### config.mk
export PLATFORM = asap7
export DESIGN_NAME = pipelined_accumulator
export DESIGN_NICKNAME = d
export VERILOG_FILES = /design/src/rtl/pipelined_accumulator.sv
export SDC_FILE = /design/constraint.sdc
export NUM_CORES = 1
export LEC_CHECK = 0
export BUFFER_PORTS_ARGS = -buffer_cell BUFx2_ASAP7_75t_R
export CORE_ASPECT_RATIO = 1.75
export CORE_MARGIN = 1
export CORE_UTILIZATION = 40
export CORNER = BC
export DETAILED_ROUTE_END_ITERATION = 12
export PLACE_DENSITY = 0.56
export SLEW_MARGIN = 10
export SYNTH_ARGS = -nofsm -noshare
export SYNTH_HDL_FRONTEND = slang
export SYNTH_SLANG_ARGS = --single-unit
### constraint.sdc
# times in ps, capacitances in fF
create_clock -name CLK -period 460 [get_ports CLK]
set_input_delay 92 -clock CLK [delete_from_list [all_inputs] [get_ports CLK]]
set_output_delay 92 -clock CLK [all_outputs]
set_load 3 [all_outputs]
### src/rtl/pipelined_accumulator.sv
// Streaming add/accumulate stage: r = (ACC_EN ? acc : I0) + I1, delivered through
// DEPTH valid/ready pipeline stages with optional unsigned saturation.
module pipelined_accumulator #(
    parameter int unsigned WIDTH    = 32,
    parameter int unsigned DEPTH    = 2,
    parameter bit          SATURATE = 1'b0
) (
    input  logic             CLK,
    input  logic             ASYNCRESETN,
    input  logic [WIDTH-1:0] I0,
    input  logic [WIDTH-1:0] I1,
    input  logic             I_VALID,
    output logic             I_READY,
    input  logic             ACC_EN,
    input  logic             ACC_CLR,
    output logic [WIDTH-1:0] O,
    output logic             CO,
    output logic             O_VALID,
    input  logic             O_READY
);

    logic [WIDTH-1:0] data_q [DEPTH];
    logic             co_q   [DEPTH];
    logic             vld_q  [DEPTH];
    logic [WIDTH-1:0] acc_q;
    logic [WIDTH-1:0] acc_d;

    logic             advance;
    logic [WIDTH-1:0] acc_eff;
    logic [WIDTH-1:0] op_a;
    logic [WIDTH:0]   sum;
    logic             carry;
    logic [WIDTH-1:0] res;

    // The whole pipe shifts together; only a stalled, valid output stage blocks it.
    assign advance = O_READY || !vld_q[DEPTH-1];
    assign I_READY = advance;

    always_comb begin
        acc_eff = ACC_CLR ? '0 : acc_q;
        op_a    = ACC_EN ? acc_eff : I0;
        sum     = {1'b0, op_a} + {1'b0, I1};
        carry   = sum[WIDTH];
        res     = (SATURATE && carry) ? '1 : sum[WIDTH-1:0];
    end

    always_comb begin
        acc_d = acc_q;
        if (I_VALID && advance && ACC_EN) begin
            acc_d = res;
        end else if (ACC_CLR) begin
            acc_d = '0;
        end
    end

    always_ff @(posedge CLK or negedge ASYNCRESETN) begin
        if (!ASYNCRESETN) begin
            acc_q     <= '0;
            data_q[0] <= '0;
            co_q[0]   <= 1'b0;
            vld_q[0]  <= 1'b0;
        end else begin
            acc_q <= acc_d;
            if (advance) begin
                data_q[0] <= res;
                co_q[0]   <= carry;
                vld_q[0]  <= I_VALID;
            end
        end
    end

    for (genvar g = 1; g < DEPTH; g++) begin : g_stage
        always_ff @(posedge CLK or negedge ASYNCRESETN) begin
            if (!ASYNCRESETN) begin
                data_q[g] <= '0;
                co_q[g]   <= 1'b0;
                vld_q[g]  <= 1'b0;
            end else if (advance) begin
                data_q[g] <= data_q[g-1];
                co_q[g]   <= co_q[g-1];
                vld_q[g]  <= vld_q[g-1];
            end
        end
    end

    assign O       = data_q[DEPTH-1];
    assign CO      = co_q[DEPTH-1];
    assign O_VALID = vld_q[DEPTH-1];

endmodule

==> summary.txt, run 1 <==
Floorplan
  • Die Width: 15.1 µm
  • IO Pins: 105
  • Die ar.: 374 µm²
  • Rows: 84
  • Initial Util: 40.5%
  • Die height: 24.9 µm
  • Core area: 295 µm²

Critical path
  • R2R cell count: 12
  • Worst path cell trace: BUFx2 > NOR2x1 > AND3x1 > NOR2x1 > FAx1 > AO21x1 > OR2x2 > AO31x2 > AO32x1 > AO21x2 > AO221x1 > XOR2x2 > AO21x1
  • Crit Reg-Reg Startpoint: acc_q[0]$_DFF_PN0_
  • Crit path capture type: flip-flop
  • Critical Path Source Type: input pin
  • Critical path depth: 13
  • R2R setup slack: 123 ps
  • Buffer and inverter count on the worst path: 1
  • Crit-path max FO: 11
  • Crit path kind: input pin to flip-flop
  • Worst reg2reg endpoint: acc_q[28]$_DFF_PN0_
  • CP peak stage delay: 41 ps
  • Largest delay share family, worst path: compound AO/OA/AOI/OAI gates
  • Required @ worst endpoint: 490 ps
  • CP arrival: 401 ps
  • Crit-path slowest cell: AO221x1

Power and ir drop
  • Worst vdd ir: 0.00251 V
  • Static Leak: 74.3 nW
  • Cell area power density: 8880 mW/mm²

Timing
  • Hold WS: 37.9 ps
  • Measured slew at the worst slew-check pin: 154 ps
  • Tmin final: 371 ps
  • Final setup TNS: 0 ps
  • # setup viols final: 0
  • Final Skew: 4.63 ps
  • Final worst path period share: 80.7%
  • Unrepaired setup endpoints after global routing: no
  • Fmax: 2.69 GHz
  • Relative slew slack: 51.8%
  • Final Max Tran Viols: 0
  • Final hold vios: 0

Yosys
  • Ys async rst share: 100%
  • Top cell type's share of synthesized area: 31.7%
  • Post-Syn Area: 119 µm²
  • Ys flop type: DFFASRHQNx1
  • Yosys reg bits: 100
  • Synth warn: 1
  • Area leader, netlist: DFFASRHQNx1
  • Distinct cells, synth: 48
  • Gate Count Post-Synth: 906
  • Seq/Total Area, Yosys: 31.7%
  • Dominant cells by area after synthesis: DFFASRHQNx1 (32%), AND2x2 (6.1%), OA21x2 (5.5%), AO21x1 (4.8%), NAND2x1 (4.3%)
  • Syn_area_per_cell: 0.132 µm²

Global route
  • GRT Overall Usage: 9.28%
  • Vias in the first global route: 7835
  • Largest net degree at the start of global routing: 101
  • Global-route wire length before repair: 4300 µm
  • Total gr overflow: 0

Routing
  • Router iterations before antenna repair: 4
  • Starting DRT DRC Count: 238
  • Routed WL: 2850 µm
  • Wire per inst: 2.33 µm
  • Vias: 8594
  • Vias per inst: 7.01
  • DRC violation count after routing: 0
  • Post-DRT Antenna Nets: 0

Run status
  • Status: completed

Cells and area
  • Nets: 1124
  • Utilization after layout: 45.3%
  • Diode count: 0
  • Filler cell count: 1663
  • Register area: 37.9 µm²
  • Area of the multi-input gates: 71.9 µm²
  • Synth-to-Final Area Change: 11.9%
  • Fraction of final layout cells sized beyond drive strength 1: 39.9%

Clock network
  • Total CTS buffers: 9
  • Clock transition at path regs: 15 ps
  • CTS H-tree lvls: 3
  • Clk sinks: 100
  • Clock Tree Root: BUFx8
  • Max clock buf depth: 2
  • Skew-Pair Late Insertion Delay: 46 ps
  • Post-CTS setup buffers: 0
  • PostCTS Resize Cnt: 0
  • Hold_buf cts: 0
  • CTS tree: done

Min path
  • Hold Crit Start: vld_q[1]$_DFFE_PN0P_
  • Hold depth: 1
  • HP Class: flip-flop to flip-flop
  • Hold EP: O_VALID$_DFFE_PN0P_

Flow run
  • Max-cap viol count: 0

Place
  • Port Buffer Count: 104
  • DP HPWL: 2150 µm
  • Placer Congestion: 0.575
[layout make-up]
type	instances	area share, %
multi-input cells	660	53.8
clock inverters	5	0.535
tie cells	100	3.27
well taps	168	3.67
clock buffers	11	1.41
repair buffers	115	6.70
flip-flops and latches	100	28.4
inverters	67	2.26
[worst max path at each step]
stage	start	to	slack (ps)
after global placement	ACC_CLR	acc_q[28]$_DFF_PN0_	49
after CTS	ACC_CLR	data_q[56]$_DFFE_PN0P_	91
final	ACC_CLR	acc_q[16]$_DFF_PN0_	89
after global routing	ACC_CLR	data_q[48]$_DFFE_PN0P_	80
after detailed placement	ACC_CLR	acc_q[28]$_DFF_PN0_	43
after floorplan	ACC_EN	acc_q[28]$_DFF_PN0_	83
[power by group]
group          internal (mW)  switching [mW]
Clock                  0.115           0.131
Combinational          0.240           0.277
Sequential             0.380          0.0439
[metrics by stage]
stage / instance area [µm²] / worst slack (ps) / power [mW] / cells
finish: 134 / 88.7 / 1.19 / 1226
global route: 134 / 80.3 / 1.23 / 1226
floorplan: 124 / 82.8 / 0.878 / 1005
detailed placement: 131 / 43.5 / 0.949 / 1209
global placement: 131 / 48.9 / 0.947 / 1209
CTS: 133 / 91.3 / 1.19 / 1225
[registers in the layout, summed over array words and instances, names as in the netlist]
register,cells
vld_q,1
O_VALID,1
acc_q,32
data_q,32
CO,1
O,32
co_q,1
[cell usage in the layout (no fill, tap or decap), types with 26 or more instances in the layout]
cell type / netlist / final
BUFx2: 63 / 105
DFFASRHQNx1: 100 / 100
TIEHIx1: 1 / 100
AND2x2: 83 / 83
AO21x1: 65 / 65
INVx1: 65 / 64
OA21x2: 64 / 64
NAND2x1: 59 / 59
NOR2x1: 50 / 50
OR3x1: 42 / 42
AND3x1: 33 / 33
OR2x2: 30 / 30
AND4x1: 29 / 29
MAJx2: 26 / 26
[Yosys cell counts (23+ instances only)]
master       count
XOR2x2          23
OR3x1           42
AND4x1          29
MAJx2           26
NOR2x1          50
OA21x2          64
AND3x1          33
AO21x1          65
OR2x2           30
INVx1           65
BUFx2           63
AND2x2          83
DFFASRHQNx1    100
NAND2x1         59
OAI21x1         23
[layer usage]
metal	track usage, %	vias up	routed length [µm]
M5	2.53	0	84
M7	0	-	0
M1	-	3305	-
M3	19.9	355	1470
M4	2.27	67	182
M6	0	0	0
M2	20.2	4867	1110
[cells by family after synthesis]
kind of cell,synth area share [%]
other,0.0366
adder cells (fa/ha/maj),3.03
flip-flops,31.7
buffers and inverters,8.04
AND/OR/NAND/NOR,28.2
XOR/XNOR,4.99
AO/OA/AOI/OAI,24.0
No activity file was read; power rests on OpenSTA's default activity.
==> run 2: changes to the inputs <==
Settings changed: PLACE_DENSITY 0.56 to 0.58.
Clock period 460 ps to 300 ps, I/O delays scaled along.
==> run 2 against run 1 <==
  * The run now ends with setup timing unresolved
  * First-iteration DRC count down 22%
  * Sequential power up 53%
  * Critical path depth unchanged
  * Clock power up 54%
  * Clock-buffer cell count down 2
  * Combinational power up 71%
  * Clock skew down 0.21 ps
  * Power up 61%
  * Non-clock buffer count up 127
  * Critical endpoint is now acc_q[30]$_DFF_PN0_
  * Largest power group unchanged
==> summary.txt, run 2 (synthesized netlist as in run 1, its figures left out) <==
Cells and area
  • Area of the multi-input gates: 72.5 µm²
  • Diode count: 0
  • Fraction of final layout cells sized beyond drive strength 1: 47.3%
  • Nets: 1251
  • Utilization after layout: 49.7%
  • Register area: 37.9 µm²
  • Highest-count cells in the layout ignoring fill and taps: BUFx3 (125), BUFx2 (104), DFFASRHQNx1 (100), TIEHIx1 (100), AND2x2 (81)
  • Most common cell after layout, fill and taps aside: BUFx3
  • Filler cell count: 1728
  • Synth-to-Final Area Change: 22.8%

Min path
  • Hold Crit Start: I_VALID
  • HP Class: input pin to flip-flop

Timing
  • Final worst slack: -2.20 ps
  • Final worst path period share: 101%
  • Fmax: 3.31 GHz
  • Final Max Tran Viols: 0
  • Relative slew slack: 57.1%
  • Final Skew: 4.43 ps
  • Hold WS: 31.7 ps
  • # setup viols final: 4
  • Tmin final: 302 ps
  • Final setup TNS: -6.13 ps
  • Final hold vios: 0
  • Measured slew at the worst slew-check pin: 137 ps
  • Unrepaired setup endpoints after global routing: yes

Floorplan
  • Rows: 84
  • Initial Util: 40.5%
  • Core area: 295 µm²
  • IO Pins: 105
  • Die Width: 15.1 µm
  • Die ar.: 374 µm²
  • Die height: 24.9 µm

Critical path
  • Worst path cell trace: NOR2x2 > AND3x4 > NOR2x2 > FAx1 > AO21x1 > OR2x2 > AO31x2 > AO32x1 > BUFx3 > AO221x2 > NAND3x1 > AND4x1 > AO221x1
  • Crit-path max FO: 4
  • CP Launch Point: acc_q[0]$_DFF_PN0_
  • CP peak stage delay: 48 ps
  • Required @ worst endpoint: 331 ps
  • Critical Path Source Type: flip-flop
  • Most common cell on crit path: NOR2x2
  • Crit-path slowest cell: DFFASRHQNx1
  • Crit path capture type: flip-flop
  • Largest delay share family, worst path: compound AO/OA/AOI/OAI gates
  • Crit Reg-Reg Startpoint: acc_q[0]$_DFF_PN0_
  • Buffer and inverter count on the worst path: 1
  • CP arrival: 333 ps
  • Crit path kind: flip-flop to flip-flop

Run status
  • Status: finished, violations left
  • Failing checks: setup timing

Flow run
  • Max-cap viol count: 0

Clock network
  • Total CTS buffers: 9
  • Clock Tree Root: BUFx8
  • Skew-Pair Late Insertion Delay: 46 ps
  • Clock transition at path regs: 18 ps
  • CTS tree: done
  • CTS H-tree lvls: 3
  • Max clock buf depth: 2
  • Clk sinks: 100

Power and ir drop
  • Design Power: 1.91 mW
  • Worst vdd ir: 0.00397 V
  • Cell area power density: 13000 mW/mm²
  • Static Leak: 85.1 nW

Routing
  • Routed WL: 2880 µm
  • Starting DRT DRC Count: 186
  • Post-DRT Antenna Nets: 0
  • Wire per inst: 2.12 µm
  • Router iterations before antenna repair: 4
  • Vias: 9051
  • Vias per inst: 6.69
  • DRC violation count after routing: 0

Global route
  • GRT Overall Usage: 9.44%
  • Largest net degree at the start of global routing: 72
  • Total gr overflow: 0
  • Vias in the first global route: 8535
  • Global-route wire length before repair: 4410 µm

Place
  • Placer Congestion: 0.615
  • DP HPWL: 2330 µm
  • Worst slack, placed: -44.6 ps
  • Port Buffer Count: 104
## run 2: cell types whose count changed in the layout (fill, tap and decap cells not counted), sizes merged
cell / previous run / this run
INV: 71 / 69
CKINVDC: 1 / 5
BUF: 126 / 251
## run 2: layer usage
metal  wire (µm)  track usage, %  part of all wire [%]
M4           167            1.70                   5.8
M2          1030            19.1                    36
M3          1590            21.8                    55
M5            89            2.79                   3.1
M7             0               0                     0
M6             0               0                     0
## run 2: repair_timing
action,in CTS,in global routing
setup buffers,2,7
pin swaps,6,7
setup endpoints to repair,14,25
gates resized for setup,1,2
hold buffers,0,0
## run 2: layout make-up
type	instances	area share (%)
inverter	67	2.08
tie	100	2.98
timing repair buffer	242	13.9
clock buffer	9	1.07
tap	168	3.34
multi-input combinational	660	49.5
clock inverter	7	1.27
sequential	100	25.9
## run 2: worst paths after layout
| check | to | slack (ps) | cells after the start |
|---|---|---|---|
| max in group asynchronous | acc_q[4]$_DFF_PN0_ | 189 | 2 |
| min | vld_q[1]$_DFFE_PN0P_ | 32 | 2 |
| max | acc_q[30]$_DFF_PN0_ | -2 | 13 |
| max reg2reg | acc_q[30]$_DFF_PN0_ | -2 | 13 |
| min in group asynchronous | acc_q[25]$_DFF_PN0_ | 35 | 1 |
| min reg2reg | O_VALID$_DFFE_PN0P_ | 38 | 1 |
## run 2: report_power, final
group | switching, mW | total [mW] | internal (mW) | leakage [nW]
clock | 0.217 | 0.378 | 0.161 | 2.09
combinational | 0.444 | 0.885 | 0.441 | 71.4
sequential | 0.0667 | 0.649 | 0.582 | 11.6
## run 2: metrics by stage
step,instances,instance area [µm²]
after floorplan,1005,125
after global placement,1328,142
after detailed placement,1328,142
after CTS,1346,146
after global routing,1353,147
final,1353,147
==> run 3: changes to the inputs <==
Settings changed: ABC_AREA set to 1, PLACE_DENSITY 0.58 to 0.64.
==> run 3 against run 2 <==
  * The flow now finishes without violations
  * First-iteration DRC count fell by 2.2%
  * Fmax increased by 7.8%
  * Utilization up 0.61 points
  * Critical endpoint is now data_q[50]$_DFFE_PN0P_
  * Cell count rose by 20%
  * Power is 16% higher
  * Clock-buffer cell count increased by 4
  * Via count grew 8.9%
  * Global-route usage up 0.13 points
  * Flip-flop and latch count did not move
  * Routed wire length up 11%
  * Synthesized cell count rose by 21%
  * Clock power rose by 5.8%
==> summary.txt, run 3 <==
Power and ir drop
  • Sw frac: 40.2%
  • Static Leak: 94.8 nW
  • P_sw: 892 µW
  • Combinational share of power: 51.5%
  • Cell area power density: 13200 mW/mm²
  • Part of the power in registers: 30.4%
  • Int Pwr: 1.32 mW
  • Worst vdd ir: 0.00390 V
  • Clock share of power: 18.1%
  • Design Power: 2.22 mW

Timing
  • Final Skew: 4.43 ps
  • Unrepaired setup endpoints after global routing: no
  • Fmax: 3.57 GHz
  • Final hold vios: 0
  • Final worst path period share: 93.5%
  • # setup viols final: 0
  • Relative slew slack: 56.5%
  • Final Max Tran Viols: 0
  • Measured slew at the worst slew-check pin: 139 ps
  • Tmin final: 280 ps

Critical path
  • Largest delay share family, worst path: simple AND/OR/NAND/NOR gates
  • CP peak stage delay: 32 ps
  • CP arrival: 309 ps
  • Worst path cell trace: BUFx2 > BUFx6f > BUFx3 > OR2x2 > NAND2x1 > XOR2x2 > NOR2x1 > NAND2x1 > INVx1 > OAI21x1 > NAND2x1 > AOI21x1 > XOR2x2 > AOI21x1
  • R2R cell count: 11
  • Crit-path max FO: 7
  • Crit-path slowest cell: XOR2x2
  • Most common cell on crit path: NAND2x1
  • Crit path capture type: flip-flop
  • Required @ worst endpoint: 329 ps
  • Critical Path Source Type: input pin
  • Crit path kind: input pin to flip-flop
  • Buffer and inverter count on the worst path: 4
  • Critical path depth: 14

Cells and area
  • Filler cell count: 1911
  • Most common cell after layout, fill and taps aside: BUFx3
  • Synth-to-Final Area Change: 23.5%
  • Nets: 1512
  • Diode count: 0
  • Utilization after layout: 50.3%
  • Cell Count, Final, Fillers Out: 1624
  • Highest-count cells in the layout ignoring fill and taps: BUFx3 (181), INVx1 (155), NAND2x1 (137), AOI21x1 (136), OAI21x1 (106)
  • Fraction of final layout cells sized beyond drive strength 1: 36.4%

Yosys
  • Distinct cells, synth: 29
  • Gate Count Post-Synth: 1098
  • Commonest cells post-synth: INVx1 (156), NAND2x1 (137), AOI21x1 (136)
  • Ys async rst share: 100%
  • Syn_area_per_cell: 0.124 µm²
  • Top cell type's share of synthesized area: 27.9%
  • Ys flop type: DFFASRHQNx1
  • Dominant cells by area after synthesis: DFFASRHQNx1 (28%), AOI21x1 (12%), OAI21x1 (9.1%), NAND2x1 (8.8%), XOR2x2 (7.6%)
  • Area leader, netlist: DFFASRHQNx1
  • Synth warn: 1
  • Post-Syn Area: 136 µm²
  • Most common cell in the netlist: INVx1
  • Seq/Total Area, Yosys: 27.9%
  • Yosys reg bits: 100

Clock network
  • Total CTS buffers: 9
  • Clock Tree Root: BUFx8
  • CTS tree: done
  • Skew-Pair Late Insertion Delay: 46 ps
  • Hold_buf cts: 0
  • Clock transition at path regs: 14 ps
  • CTS H-tree lvls: 3
  • PostCTS Resize Cnt: 0
  • Post-CTS setup buffers: 0
  • Clk sinks: 100
  • Max clock buf depth: 2

Floorplan
  • Die ar.: 420 µm²
  • Initial Util: 40.7%
  • Core area: 333 µm²
  • Die height: 26.4 µm
  • Rows: 89
  • IO Pins: 105
  • Die Width: 15.9 µm

Routing
  • Starting DRT DRC Count: 182
  • Router iterations before antenna repair: 4
  • DRC violation count after routing: 0
  • Routed WL: 3200 µm
  • Wire per inst: 1.97 µm
  • Post-DRT Antenna Nets: 0
  • DR WL M4: 170 µm
  • Post-route M2 wirelength: 1050 µm
  • Vias: 9859
  • Vias per inst: 6.07
  • M3 WL: 1900 µm
  • DR top layer: M5

Flow run
  • Max-cap viol count: 0

Global route
  • Total gr overflow: 0
  • Vias in the first global route: 9690
  • Largest net degree at the start of global routing: 60
  • GRT Overall Usage: 9.57%
  • Global-route wire length before repair: 4960 µm

Min path
  • HP Class: input pin to async pin

Place
  • Placer Congestion: 0.584
  • DP HPWL: 2710 µm
  • Port Buffer Count: 104
  • Post-Place Cells: 1608

Run status
  • Status: completed
## run 3: cell type report
type / instances / area (µm²) / area share (%)
clock inverter: 3 / 0.292 / 0.174
tap: 178 / 5.19 / 3.10
timing repair buffer: 300 / 25.6 / 15.3
sequential: 100 / 37.9 / 22.6
multi-input combinational: 768 / 84.7 / 50.5
tie: 100 / 4.37 / 2.61
clock buffer: 13 / 2.35 / 1.40
inverter: 162 / 7.22 / 4.30
## run 3: kinds of logic (layout without fill, tap and decap cells)
family | after synthesis | count (layout) | synth area share, %
buffers and inverters | 229 | 478 | 9.70
AOI/OAI and AO/OA | 312 | 312 | 25.7
DFF | 100 | 100 | 27.9
xor gates and xnor gates | 64 | 64 | 7.56
adders and majority gates | 6 | 6 | 0.633
other | 1 | 100 | 0.0322
and+or+nand+nor | 386 | 386 | 28.5
## run 3: through the flow
stage               area [µm²]  setup TNS, ps  setup WS [ps]  hold WS, ps
detailed placement         165           -446          -24.5         39.9
global route               168              0           12.0         23.3
floorplan                  140              0           7.10         38.2
CTS                        168              0           22.3         22.6
finish                     168              0           19.6         25.1
global placement           165           -405          -25.0         39.5
## run 3: worst paths after layout
path                                                to            startpoint  slack [ps]
worst min register to register    vld_q[1]$_DFFE_PN0P_  vld_q[1]$_DFFE_PN0P_          40
min in group CLK                  vld_q[1]$_DFFE_PN0P_               I_VALID          31
worst max register to register     acc_q[25]$_DFF_PN0_    acc_q[5]$_DFF_PN0_          48
worst min-delay path               acc_q[27]$_DFF_PN0_           ASYNCRESETN          25
worst max-delay path            data_q[50]$_DFFE_PN0P_                ACC_EN          20
max in group asynchronous          acc_q[11]$_DFF_PN0_           ASYNCRESETN         197
## run 3: power by group through the flow
| stage | Sequential [mW] | Clock, mW | Combinational, mW |
|---|---|---|---|
| after floorplan | 0.673 | 0 | 0.885 |
| after global placement | 0.684 | 0 | 1.14 |
| after detailed placement | 0.685 | 0 | 1.14 |
| after CTS | 0.675 | 0.409 | 1.15 |
| after global routing | 0.680 | 0.422 | 1.19 |
| final | 0.674 | 0.400 | 1.14 |
## run 3: routing by layer
metal,GRT usage [%],vias to the layer above
M6,0,0
M4,1.86,66
M2,18.0,5479
M7,0,-
M5,2.44,0
M1,-,4013
M3,23.3,301
